===== src/rtl/wash_countdown_pkg.sv =====
// Shared definitions for the wash countdown and its display path:
// state codes, default phase durations and a binary-to-BCD helper.
package wash_countdown_pkg;

  localparam logic [2:0] ST_IDLE  = 3'd0;
  localparam logic [2:0] ST_WASH  = 3'd1;
  localparam logic [2:0] ST_RINSE = 3'd2;
  localparam logic [2:0] ST_SPIN  = 3'd3;
  localparam logic [2:0] ST_DONE  = 3'd4;

  localparam int unsigned DEF_TICK_DIV = 100000000;
  localparam int unsigned DEF_WASH_S   = 30;
  localparam int unsigned DEF_RINSE_S  = 20;
  localparam int unsigned DEF_SPIN_S   = 15;

  // Two BCD digits {tens, units} for a value in 0..99.
  function automatic logic [7:0] bcd2(input int unsigned value);
    return {4'(value / 10), 4'(value % 10)};
  endfunction

endpackage


===== src/rtl/wash_countdown_bcd2.sv =====
// Two-digit BCD register with synchronous load and single-step decrement.
module bcd2_down_counter (
  input  logic       clk,
  input  logic       rst,
  input  logic       load,
  input  logic       dec,
  input  logic [7:0] load_val,
  output logic [3:0] tens,
  output logic [3:0] units,
  output logic       is_one
);

  logic [3:0] tens_reg;
  logic [3:0] units_reg;

  always_ff @(posedge clk) begin
    if (rst) begin
      tens_reg  <= 4'd0;
      units_reg <= 4'd0;
    end else if (load) begin
      tens_reg  <= load_val[7:4];
      units_reg <= load_val[3:0];
    end else if (dec) begin
      // Borrow from tens when units is already zero (10 -> 09).
      if (units_reg != 4'd0) begin
        units_reg <= units_reg - 4'd1;
      end else begin
        units_reg <= 4'd9;
        tens_reg  <= tens_reg - 4'd1;
      end
    end
  end

  assign tens   = tens_reg;
  assign units  = units_reg;
  assign is_one = (tens_reg == 4'd0) && (units_reg == 4'd1);

endmodule


===== src/rtl/wash_countdown.sv =====
// Washing-machine program sequencer: WASH -> RINSE -> SPIN -> DONE, with a
// 1 s prescaler and a two-digit BCD seconds display.
module wash_countdown
  import wash_countdown_pkg::*;
#(
  parameter int unsigned TICK_DIV = DEF_TICK_DIV,
  parameter int unsigned WASH_S   = DEF_WASH_S,
  parameter int unsigned RINSE_S  = DEF_RINSE_S,
  parameter int unsigned SPIN_S   = DEF_SPIN_S
) (
  input  logic       clk,
  input  logic       rst,
  input  logic       start,
  input  logic       pause,
  output logic [3:0] tens,
  output logic [3:0] units,
  output logic [2:0] phase,
  output logic       busy,
  output logic       done
);

  localparam logic [31:0] TICK_LAST = 32'(TICK_DIV - 1);
  localparam logic [7:0]  WASH_BCD  = bcd2(WASH_S);
  localparam logic [7:0]  RINSE_BCD = bcd2(RINSE_S);
  localparam logic [7:0]  SPIN_BCD  = bcd2(SPIN_S);

  logic [2:0]  state_reg, state_next;
  logic [31:0] presc_reg, presc_next;
  logic        start_reg;
  logic        busy_reg, busy_next;
  logic        done_reg, done_next;

  logic        start_edge;
  logic        tick;
  logic        cnt_load;
  logic        cnt_dec;
  logic [7:0]  load_val;
  logic        is_one;

  assign start_edge = start && !start_reg;
  assign tick       = (presc_reg == TICK_LAST);

  always_comb begin
    state_next = state_reg;
    presc_next = presc_reg;
    cnt_load   = 1'b0;
    cnt_dec    = 1'b0;
    load_val   = 8'h00;
    done_next  = 1'b0;
    case (state_reg)
      ST_IDLE, ST_DONE: begin
        if (start_edge) begin
          state_next = ST_WASH;
          cnt_load   = 1'b1;
          load_val   = WASH_BCD;
          presc_next = 32'd0;
        end
      end
      ST_WASH, ST_RINSE, ST_SPIN: begin
        // Pause freezes prescaler, digits and state alike.
        if (!pause) begin
          presc_next = tick ? 32'd0 : presc_reg + 32'd1;
          if (tick) begin
            if (is_one) begin
              cnt_load = 1'b1;
              case (state_reg)
                ST_WASH: begin
                  state_next = ST_RINSE;
                  load_val   = RINSE_BCD;
                end
                ST_RINSE: begin
                  state_next = ST_SPIN;
                  load_val   = SPIN_BCD;
                end
                default: begin
                  state_next = ST_DONE;
                  load_val   = 8'h00;
                  done_next  = 1'b1;
                end
              endcase
            end else begin
              cnt_dec = 1'b1;
            end
          end
        end
      end
      default: state_next = ST_IDLE;
    endcase
    busy_next = (state_next == ST_WASH) || (state_next == ST_RINSE) ||
                (state_next == ST_SPIN);
  end

  always_ff @(posedge clk) begin
    if (rst) begin
      state_reg <= ST_IDLE;
      presc_reg <= 32'd0;
      start_reg <= 1'b0;
      busy_reg  <= 1'b0;
      done_reg  <= 1'b0;
    end else begin
      state_reg <= state_next;
      presc_reg <= presc_next;
      start_reg <= start;
      busy_reg  <= busy_next;
      done_reg  <= done_next;
    end
  end

  bcd2_down_counter u_counter (
    .clk      (clk),
    .rst      (rst),
    .load     (cnt_load),
    .dec      (cnt_dec),
    .load_val (load_val),
    .tens     (tens),
    .units    (units),
    .is_one   (is_one)
  );

  assign phase = state_reg;
  assign busy  = busy_reg;
  assign done  = done_reg;

endmodule


===== config.mk =====
export PLATFORM = ihp-sg13g2
export DESIGN_NAME = wash_countdown
export DESIGN_NICKNAME = d
export VERILOG_FILES = /design/src/rtl/wash_countdown_pkg.sv /design/src/rtl/wash_countdown_bcd2.sv /design/src/rtl/wash_countdown.sv
export SDC_FILE = /design/constraint.sdc
export NUM_CORES = 1
export LEC_CHECK = 0
export BUFFER_PORTS_ARGS = -buffer_cell sg13g2_buf_1
export CAP_MARGIN = 20
export CORE_MARGIN = 20
export CORE_UTILIZATION = 65
export CTS_CLUSTER_DIAMETER = 100
export DETAILED_ROUTE_END_ITERATION = 6
export HOLD_SLACK_MARGIN = 0.08
export PLACE_DENSITY_LB_ADDON = 0.15
export SYNTH_ARGS = -nofsm -noshare
export SYNTH_HDL_FRONTEND = slang
export SYNTH_HIERARCHICAL = 1
export SYNTH_SLANG_ARGS = --single-unit

===== constraint.sdc =====
create_clock -name clk -period 4.48 [get_ports clk]
set_input_delay 0.896 -clock clk [delete_from_list [all_inputs] [get_ports clk]]
set_output_delay 0.896 -clock clk [all_outputs]
set_load 0.1 [all_outputs]

==> metrics.txt, run 1 <==
CP top delay family=simple AND/OR/NAND/NOR gates; GRT Util Overall=7.981%; required time of the critical path=4.59 ns; Mapped Area=5008 sq um; maximum clock insertion buffer count=2; RSZ-0062 raised after global routing=false; routed len/inst=22.06 um; P_leak=between 100 and 150 nW; area of the multi-input gates=around 2600 sq um; Net Sw Frac=18.58%; share of the core filled with cells=77.57%; Routed Antenna Nets=0; GP Congestion=0.4842; initial antenna violation count=0; largest area contributor in the netlist=dfrbpq_1; largest fanout on the critical path=8; DP Wirelength=6999 um; Hold Crit Start=presc_reg[26]; share of cells above drive strength 1=between 3 and 4%; P_int=~0.00066 W; number of global-route vias before repair=2466; clk root buf=buf_4; Fillers=310; final setup vio count=0; Compound-Gate Fraction of Synth Area=8.655%; CTS H-tree lvls=3; DP Area=5494 sq um; Clock Sinks=46; Switch Pwr=0.0001505 W; Post-CTS Repair Setup Buffers=0; CTS buffer count=9; fin crit share=50.54%; hold_buf cts=0; Nets=between 400 and 500; Arrival @ worst endpoint=2.37 ns; DIE AREA=16330 sq um; I/O pins=17; worst skew pair latency=0.22 ns; fmax=441.7 MHz; Hold Path Class=reg -> reg; CTS clock-pin slew for the worst setup and hold paths=0.05 ns; pre-CTS setup slack=2.096 ns; starting density of the core=68.93%; peak supply drop=approximately 1.7 mV; syn_area_per_cell=15.27 sq um; Crit path largest cell delay=0.28 ns; main combinational cell family by area after synthesis=simple AND/OR/NAND/NOR gates; max FFs per register=32; pwr dens=143.7 nW/um^2; Synth cell types=30; post-cts repair resize count=0; status=finished clean; count leader, synth=dfrbpq_1; final hold violation count=0; max cap viols=0; post-route setup TNS=0 ns; area share of xor/xnor cells in the synthesized design=roughly 4.9%; drt pass-1 iters=4; ant diodes=0; register area=2253 sq um; Post-synth top flop=dfrbpq_1; register bit total from synthesis=46; Die Ht=127.8 um; # rows=22; leading cell types by total area after synthesis=dfrbpq_1 45%, nor2_1 5.5%, nand3_1 5.4%; mux cell area share after synthesis=under 10%; Buf/Inv on CP=2; minimum clock period=approximately 2.3 ns; Comb power frac=8.8%; critical path launch point=u_counter/units[3]; Tapcells=0; First DRT Iteration DRCs=172; crit path cell chain=or4_1, nor4_1, nand2b_1, nor3_1, nand4_1, or2_1, o21ai_1, inv_1, buf_1, nand3_1, and3_1; Crit. End Element=register; max_slew headroom=81.42%; worst r2r src=u_counter/units[3]; drt drc=0; Worst-Margin Slew=between 0.4 and 0.5 ns; port bufs=16; largest net degree at the start of global routing=9; CTS tree=done; max-fanout violation count=0; Yosys top cell area share=45.00%; crit path max-delay cell type=or4_1; worst setup margin=2.216 ns; simple-gate area share of the yosys netlist=about 36%; gr ovfl total=0; Post-synth top cells=46 x dfrbpq_1, 38 x nor2_1, 30 x nand3_1; critical path type=reg -> reg; register area share after synthesis=45.00%; Avg Vias per Cell=6.345; Startpoint Class=register; Total Power Consumption=0.0008100 W; DR vias=2576; Clk pwr share=20.0%; core box area=roughly 7300 sq um; sequential share of power=71.3%; yosys warns=4; area grow syn2layout=12.54%; drt total wl=roughly 9000 um; Slew Limit Fails=0; design area=5636 sq um; Setup Skew=0.008822 ns; gate count of the mapped netlist=328; die width=127.8 um; first-pass GRT wire length=14800 um
-- layer usage --
metal / track usage, % / wire, um / vias to the layer above
Metal5: 0 / 40 / -
Metal2: 20.65 / 4422 / 1134
Metal3: 12.26 / 3933 / 121
Metal4: 0.05867 / 561 / 5
Metal1: - / - / 1316
-- stage by stage --
step                      std cells  hold slack, ns
after global placement          395          0.3119
after global routing            406          0.3479
after detailed placement        395          0.3175
final                           406          0.3309
after floorplan                 375          0.2899
after CTS                       406          0.3309
-- final timing paths --
| path | end | slack (ns) | depth (start not counted) |
|---|---|---|---|
| max | u_counter/units[2] | 2.22 | 11 |
| min | presc_reg[26] | 0.33 | 2 |
| max reg2reg | u_counter/units[2] | 2.22 | 11 |
| min reg2reg | presc_reg[26] | 0.33 | 2 |
-- logic make-up (layout without fill, tap and decap cells) --
group / after synthesis / in the layout
simple gates: 188 / 188
compound gates: 46 / 46
flops: 46 / 46
buf+inv: 22 / 53
xor+xnor: 17 / 17
mux: 6 / 6
other cells: 3 / 50
-- area by class of cell --
type / count / area share, %
inverter: 13 / 1.256
timing repair buffer: 29 / 3.735
clock inverter: 2 / 0.1932
tie: 50 / 6.439
sequential: 46 / 39.99
multi-input combinational: 257 / 46.07
clock buffer: 9 / 2.318
-- layout by cell type, fill, tap and decap left out, types with 7 or more instances in the layout --
cell,Yosys,routed
nand4_1,23,23
and2_1,7,7
nand2b_1,7,7
o21ai_1,16,16
buf_1,9,29
a22oi_1,7,7
or3_1,10,10
buf_4,0,9
or2_1,7,7
nor2_1,38,38
tiehi,2,46
xor2_1,13,13
nand3_1,30,30
a21oi_1,22,22
nor4_1,10,10
dfrbpq_1,46,46
nand2_1,20,20
nor3_1,11,11
inv_1,13,15
-- worst min-delay path: stages, from the launching register on --
cell and delay, ns:
dfrbpq_1 0.20, o21ai_1 0.05, a21oi_1 0.05
-- power by group through the flow --
stage	clock network [W]	registers [W]	logic, W
after floorplan	0	0.000604	0.0000338
after global placement	0	0.000584	0.0000683
after detailed placement	0	0.000584	0.0000694
after CTS	0.000169	0.000577	0.0000700
after global routing	0.000184	0.000577	0.0000774
final	0.000162	0.000577	0.0000710
Note: power is estimated with default switching activity, not from simulation.
==> inputs of run 2 (changes only) <==
Settings changed: ABC_AREA set to 1, CORE_UTILIZATION 65 to 60.
Clock period 4.48 ns to 2.2 ns, I/O delays scaled along.
==> run 2 against run 1 <==
Compared with the run above:
- register-to-register slack lost 2.1 ns
- total power grew 100%
- clock skew shrank 0.0030 ns
- synthesized cell count shrank 0.61%
- count of clock-buffer cells in the layout is the same
- final cell count grew 2.0%
- via count shrank 10%
- critical endpoint is now presc_reg[31]
==> metrics.txt, run 2 <==
status=finished clean; pwr dens=about 310 nW/um^2; largest fanout on the critical path=5; fmax=487.9 MHz; design area=5358 sq um; commonest cells after routing, fill and taps aside=46 x inv_1, 46 x tiehi, 44 x nand2_1; GRT Util Overall=6.449%; Metal2 Wirelength=4016 um; gr ovfl total=0; CTS clock-pin slew for the worst setup and hold paths=0.04 ns; DIE AREA=16380 sq um; Yosys top cell area share=48.50%; Die Ht=128 um; CTS tree=done; leading cell types by total area after synthesis=dfrbpq_1 48%, nand2_1 7.0%, nor2_1 6.7%; WL Metal4=311 um; syn_area_per_cell=14.25 sq um; max FFs per register=32; max-fanout violation count=0; count leader, synth=dfrbpq_1; CTS H-tree lvls=3; Synth cell types=32; Tapcells=0; GP Congestion=0.4637; DR vias=2307; drt total wl=7680 um; peak supply drop=2.011 mV; max_slew headroom=around 83%; Crit. End Element=register; drt drc=0; core box area=7305 sq um; Post-synth top flop=dfrbpq_1; Hold WS=between 0.3 and 0.4 ns; register area share after synthesis=48.50%; max cap viols=0; routed len/inst=between 15 and 20 um; starting density of the core=approximately 64%; post-route setup TNS=0 ns; Post-synth top cells=46 x dfrbpq_1, 45 x nand2_1, 44 x inv_1; Avg Vias per Cell=about 5.6; # rows=22; share of cells above drive strength 1=8.696%; Clock Sinks=46; maximum clock insertion buffer count=2; minimum clock period=2.049 ns; Worst-Margin Slew=0.4306 ns; Setup Skew=0.005850 ns; CTS buffer count=9; number of global-route vias before repair=2230; P_leak=about 140 nW; fin crit share=93.16%; DP Wirelength=5844 um; hold_buf cts=0; ant diodes=0; DP Area=just over 5000 sq um; port bufs=16; critical path type=reg -> reg; initial antenna violation count=0; Fillers=about 330; I/O pins=17; die width=about 130 um; Mapped Area=4647 sq um; area grow syn2layout=15.31%; Routed Antenna Nets=0; largest area contributor in the netlist=dfrbpq_1; worst setup margin=~0.15 ns; Slew Limit Fails=0; final hold violation count=0; gate count of the mapped netlist=326; worst skew pair latency=0.23 ns; register bit total from synthesis=46; final setup vio count=0; Total Power Consumption=~0.0016 W; required time of the critical path=2.30 ns; clk root buf=buf_4; largest net degree at the start of global routing=9; Nets=between 400 and 500; FF-to-FF setup slack=0.15 ns; Metal3 WL=3353 um; Hold Path Class=reg -> reg; Arrival @ worst endpoint=2.15 ns; First DRT Iteration DRCs=~110; pre-CTS setup slack=around 0.14 ns; drt pass-1 iters=4; first-pass GRT wire length=between 10000 and 15000 um; Startpoint Class=register; yosys warns=4
==> run 2: cell types whose count changed after synthesis, sizes merged, moves of 7 or more <==
cell,before,now
inv,13,46
nor2,38,48
xor2,13,1
nand3,30,14
or3,10,0
nand4,23,5
o21ai,16,25
or2,7,0
nor4,12,4
nand2,20,52
==> run 2: critical path, stage by stage, from the launching register on <==
cell      delay [ns]
dfrbpq_2        0.22
nand2_2         0.05
nor2_2          0.07
nand3_1         0.09
buf_4           0.10
nor3_2          0.11
nand4_1         0.20
nor3_2          0.19
nand4_1         0.20
nor3_2          0.16
nand3_1         0.15
nor3_2          0.18
nand3_1         0.12
a21oi_1         0.08
==> run 2: per-stage QoR <==
stage	util [%]	std cells
global route	73.35	414
finish	73.35	414
CTS	72.23	405
detailed placement	70.29	394
floorplan	-	373
global placement	70.29	394
==> run 2: worst paths after layout <==
kind | start | to | cells past startpoint
max | presc_reg[0] | presc_reg[31] | 13
min | presc_reg[31] | presc_reg[31] | 2
max reg2reg | presc_reg[0] | presc_reg[31] | 13
min reg2reg | presc_reg[31] | presc_reg[31] | 2
==> run 2: repair_timing <==
action,in CTS,in global routing
resized for setup,0,4
endpoints found under the setup margin,0,3
setup buffers,0,9
==> run 2: cells by family after synthesis <==
| group | Yosys count | synth area share, % |
|---|---|---|
| AND/OR/NAND/NOR | 162 | 30.54 |
| AO/OA/AOI/OAI | 61 | 13.08 |
| buffers and inverters | 52 | 6.794 |
| flip-flops | 46 | 48.50 |
| other | 3 | 0.4686 |
| XOR/XNOR | 2 | 0.6248 |
==> run 2: power breakdown <==
| part | total (W) | internal, W | switching [W] |
|---|---|---|---|
| logic | 0.000162 | 0.0000349 | 0.000128 |
| registers | 0.00116 | 0.00115 | 0.0000106 |
| clock network | 0.000325 | 0.000153 | 0.000172 |
| total | 0.00165 | 0.00134 | 0.000310 |
==> run 2: per-layer routing <==
metal / GRT usage (%) / up-vias / part of all wire [%]
Metal5: 0 / - / 0
Metal4: 0.2328 / 0 / 4.0
Metal3: 10.51 / 58 / 44
Metal2: 15.69 / 1007 / 52
Metal1: - / 1242 / -
==> run 2: final cells by class <==
type / instances / area (sq um) / area share [%]
Clock buffer: 9 / 130.6 / 2.438
Clock inverter: 2 / 10.89 / 0.2032
Inverter: 46 / 264.9 / 4.944
Multi-Input combinational cell: 225 / 2059 / 38.44
Sequential cell: 46 / 2259 / 42.16
Tie cell: 50 / 362.9 / 6.773
Timing Repair Buffer: 36 / 270.3 / 5.046
==> inputs of run 3 (changes only) <==
Settings changed: CORE_UTILIZATION 60 to 25.
==> run 3 against run 2 <==
Compared with the run above:
- clock skew grew 0.0025 ns
- register-to-register slack better by 0.05 ns
- clock power increased by 7.1%
- first-iteration DRC count decreased by 20%
- critical path depth is the same
- die area increased by 90%
- sequential power is essentially flat
- worst hold slack worse by 0.016 ns
- final cell count rose by 1.4%
- fmax rose by 2.5%
- utilization shrank 43 points
- total power up 1.5%
- largest power group unchanged
==> metrics.txt, run 3 (synthesis results as in run 2) <==
commonest cells after routing, fill and taps aside=46 x inv_1, 46 x tiehi, 45 x nand2_1; area of the multi-input gates=roughly 2100 sq um; DP Wirelength=about 6700 um; pwr dens=310.0 nW/um^2; first-pass GRT wire length=13600 um; crit path cell chain=nand2_2, nor2_2, nand3_1, nor3_2, nand4_1, nor3_2, nand4_1, nor3_2, nand3_1, nor3_2, nand2_1, nand2_1, a21oi_1; CTS H-tree lvls=3; starting density of the core=25.86%; RSZ-0062 raised after global routing=false; Startpoint Class=register; final setup vio count=0; Total Power Consumption=0.001672 W; drt total wl=8577 um; max_slew headroom=~80%; Die Ht=around 180 um; Arrival @ worst endpoint=approximately 2.1 ns; post-route setup TNS=0 ns; area grow syn2layout=16.09%; minimum clock period=2.000 ns; gr ovfl total=0; DIE AREA=slightly above 30000 sq um; Metal3 WL=~3900 um; First DRT Iteration DRCs=87; clk root buf=buf_4; Worst-Margin Slew=0.4403 ns; GP Congestion=about 0.46; Fillers=roughly 1.3k; peak supply drop=1.696 mV; fmax=499.9 MHz; DR vias=2259; WL Metal4=between 80 and 90 um; worst setup margin=0.1997 ns; maximum clock insertion buffer count=2; Nets=424; worst skew pair latency=~0.24 ns; Setup Skew=0.008303 ns; fin crit share=90.92%; number of global-route vias before repair=2261; share of cells above drive strength 1=8.571%; drt drc=0; Metal2 Wirelength=4588 um; max cap viols=0; Crit. End Element=register; CTS tree=done; Crit path largest cell delay=0.22 ns; max FFs per register=32; Routed Antenna Nets=0; critical path type=reg -> reg; # rows=35; Hold Path Class=reg -> reg; port bufs=16; GRT Util Overall=3.873%; crit path max-delay cell type=nand4_1; ant diodes=0; P_leak=787.9 nW; Hold WS=approximately 0.29 ns; drt pass-1 iters=4; core box area=between 15000 and 20000 sq um; CTS clock-pin slew for the worst setup and hold paths=0.05 ns; largest net degree at the start of global routing=9; status=finished clean; share of the core filled with cells=30.02%; final hold violation count=0; required time of the critical path=2.31 ns; largest fanout on the critical path=4; Avg Vias per Cell=5.379; FF-to-FF setup slack=0.20 ns; CTS buffer count=9; initial antenna violation count=0; routed len/inst=20.42 um; I/O pins=17; register area=between 2000 and 2500 sq um; Slew Limit Fails=0; Tapcells=0; max-fanout violation count=0; pre-CTS setup slack=about 0.17 ns; Clock Sinks=46; most frequent CP cell=nor3_2; die width=between 150 and 200 um
==> run 3: changes by cell type in the layout (fill, tap and decap cells not counted), sizes merged <==
| cell | delta |
|---|---|
| buf | +6 |
==> run 3: critical path: cells and delay by family, from the launching register on <==
kind               cells  cell delay (ns)
and+or+nand+nor       12             1.63
DFF                    1             0.20
AOI/OAI and AO/OA      1             0.05
==> run 3: through the flow <==
| stage | instance area, sq um | std cells |
|---|---|---|
| floorplan | 4988 | 373 |
| global placement | 5169 | 399 |
| detailed placement | 5169 | 399 |
| CTS | 5311 | 410 |
| global route | 5394 | 420 |
| finish | 5394 | 420 |
==> run 3: worst paths after layout <==
path	to	from	depth (start not counted)
worst max-delay path	presc_reg[31]	presc_reg[0]	13
worst min-delay path	presc_reg[0]	presc_reg[0]	1
worst max register to register	presc_reg[31]	presc_reg[0]	13
worst min register to register	presc_reg[0]	presc_reg[0]	1
==> run 3: layout make-up <==
cell class / count / area share (%)
flip-flops and latches: 46 / 41.98
repair buffers: 42 / 5.651
clock inverters: 2 / 0.2018
inverters: 46 / 4.911
clock buffers: 9 / 2.422
multi-input cells: 225 / 38.11
tie cells: 50 / 6.727
==> run 3: power breakdown <==
part           switching [W]  internal [W]  total [W]
Clock               0.000194      0.000153   0.000348
Sequential         0.0000109       0.00115    0.00116
Combinational       0.000129     0.0000359   0.000165
==> run 3: per-layer routing <==
layer   up-vias  share of wire [%]  GRT usage, %
Metal5        -                  0             0
Metal4        0                1.0             0
Metal2      990                 53         9.430
Metal3       19                 45         6.404
Metal1     1250                  -             -
==> run 3: repair_timing <==
| item | 4_1_cts | 5_1_grt |
|---|---|---|
| hold endpoints to repair | 0 | 0 |
| hold buffers | 0 | 0 |
| endpoints found under the setup margin | 0 | 2 |
| setup buffers | 0 | 10 |
| gates resized for setup | 0 | 6 |
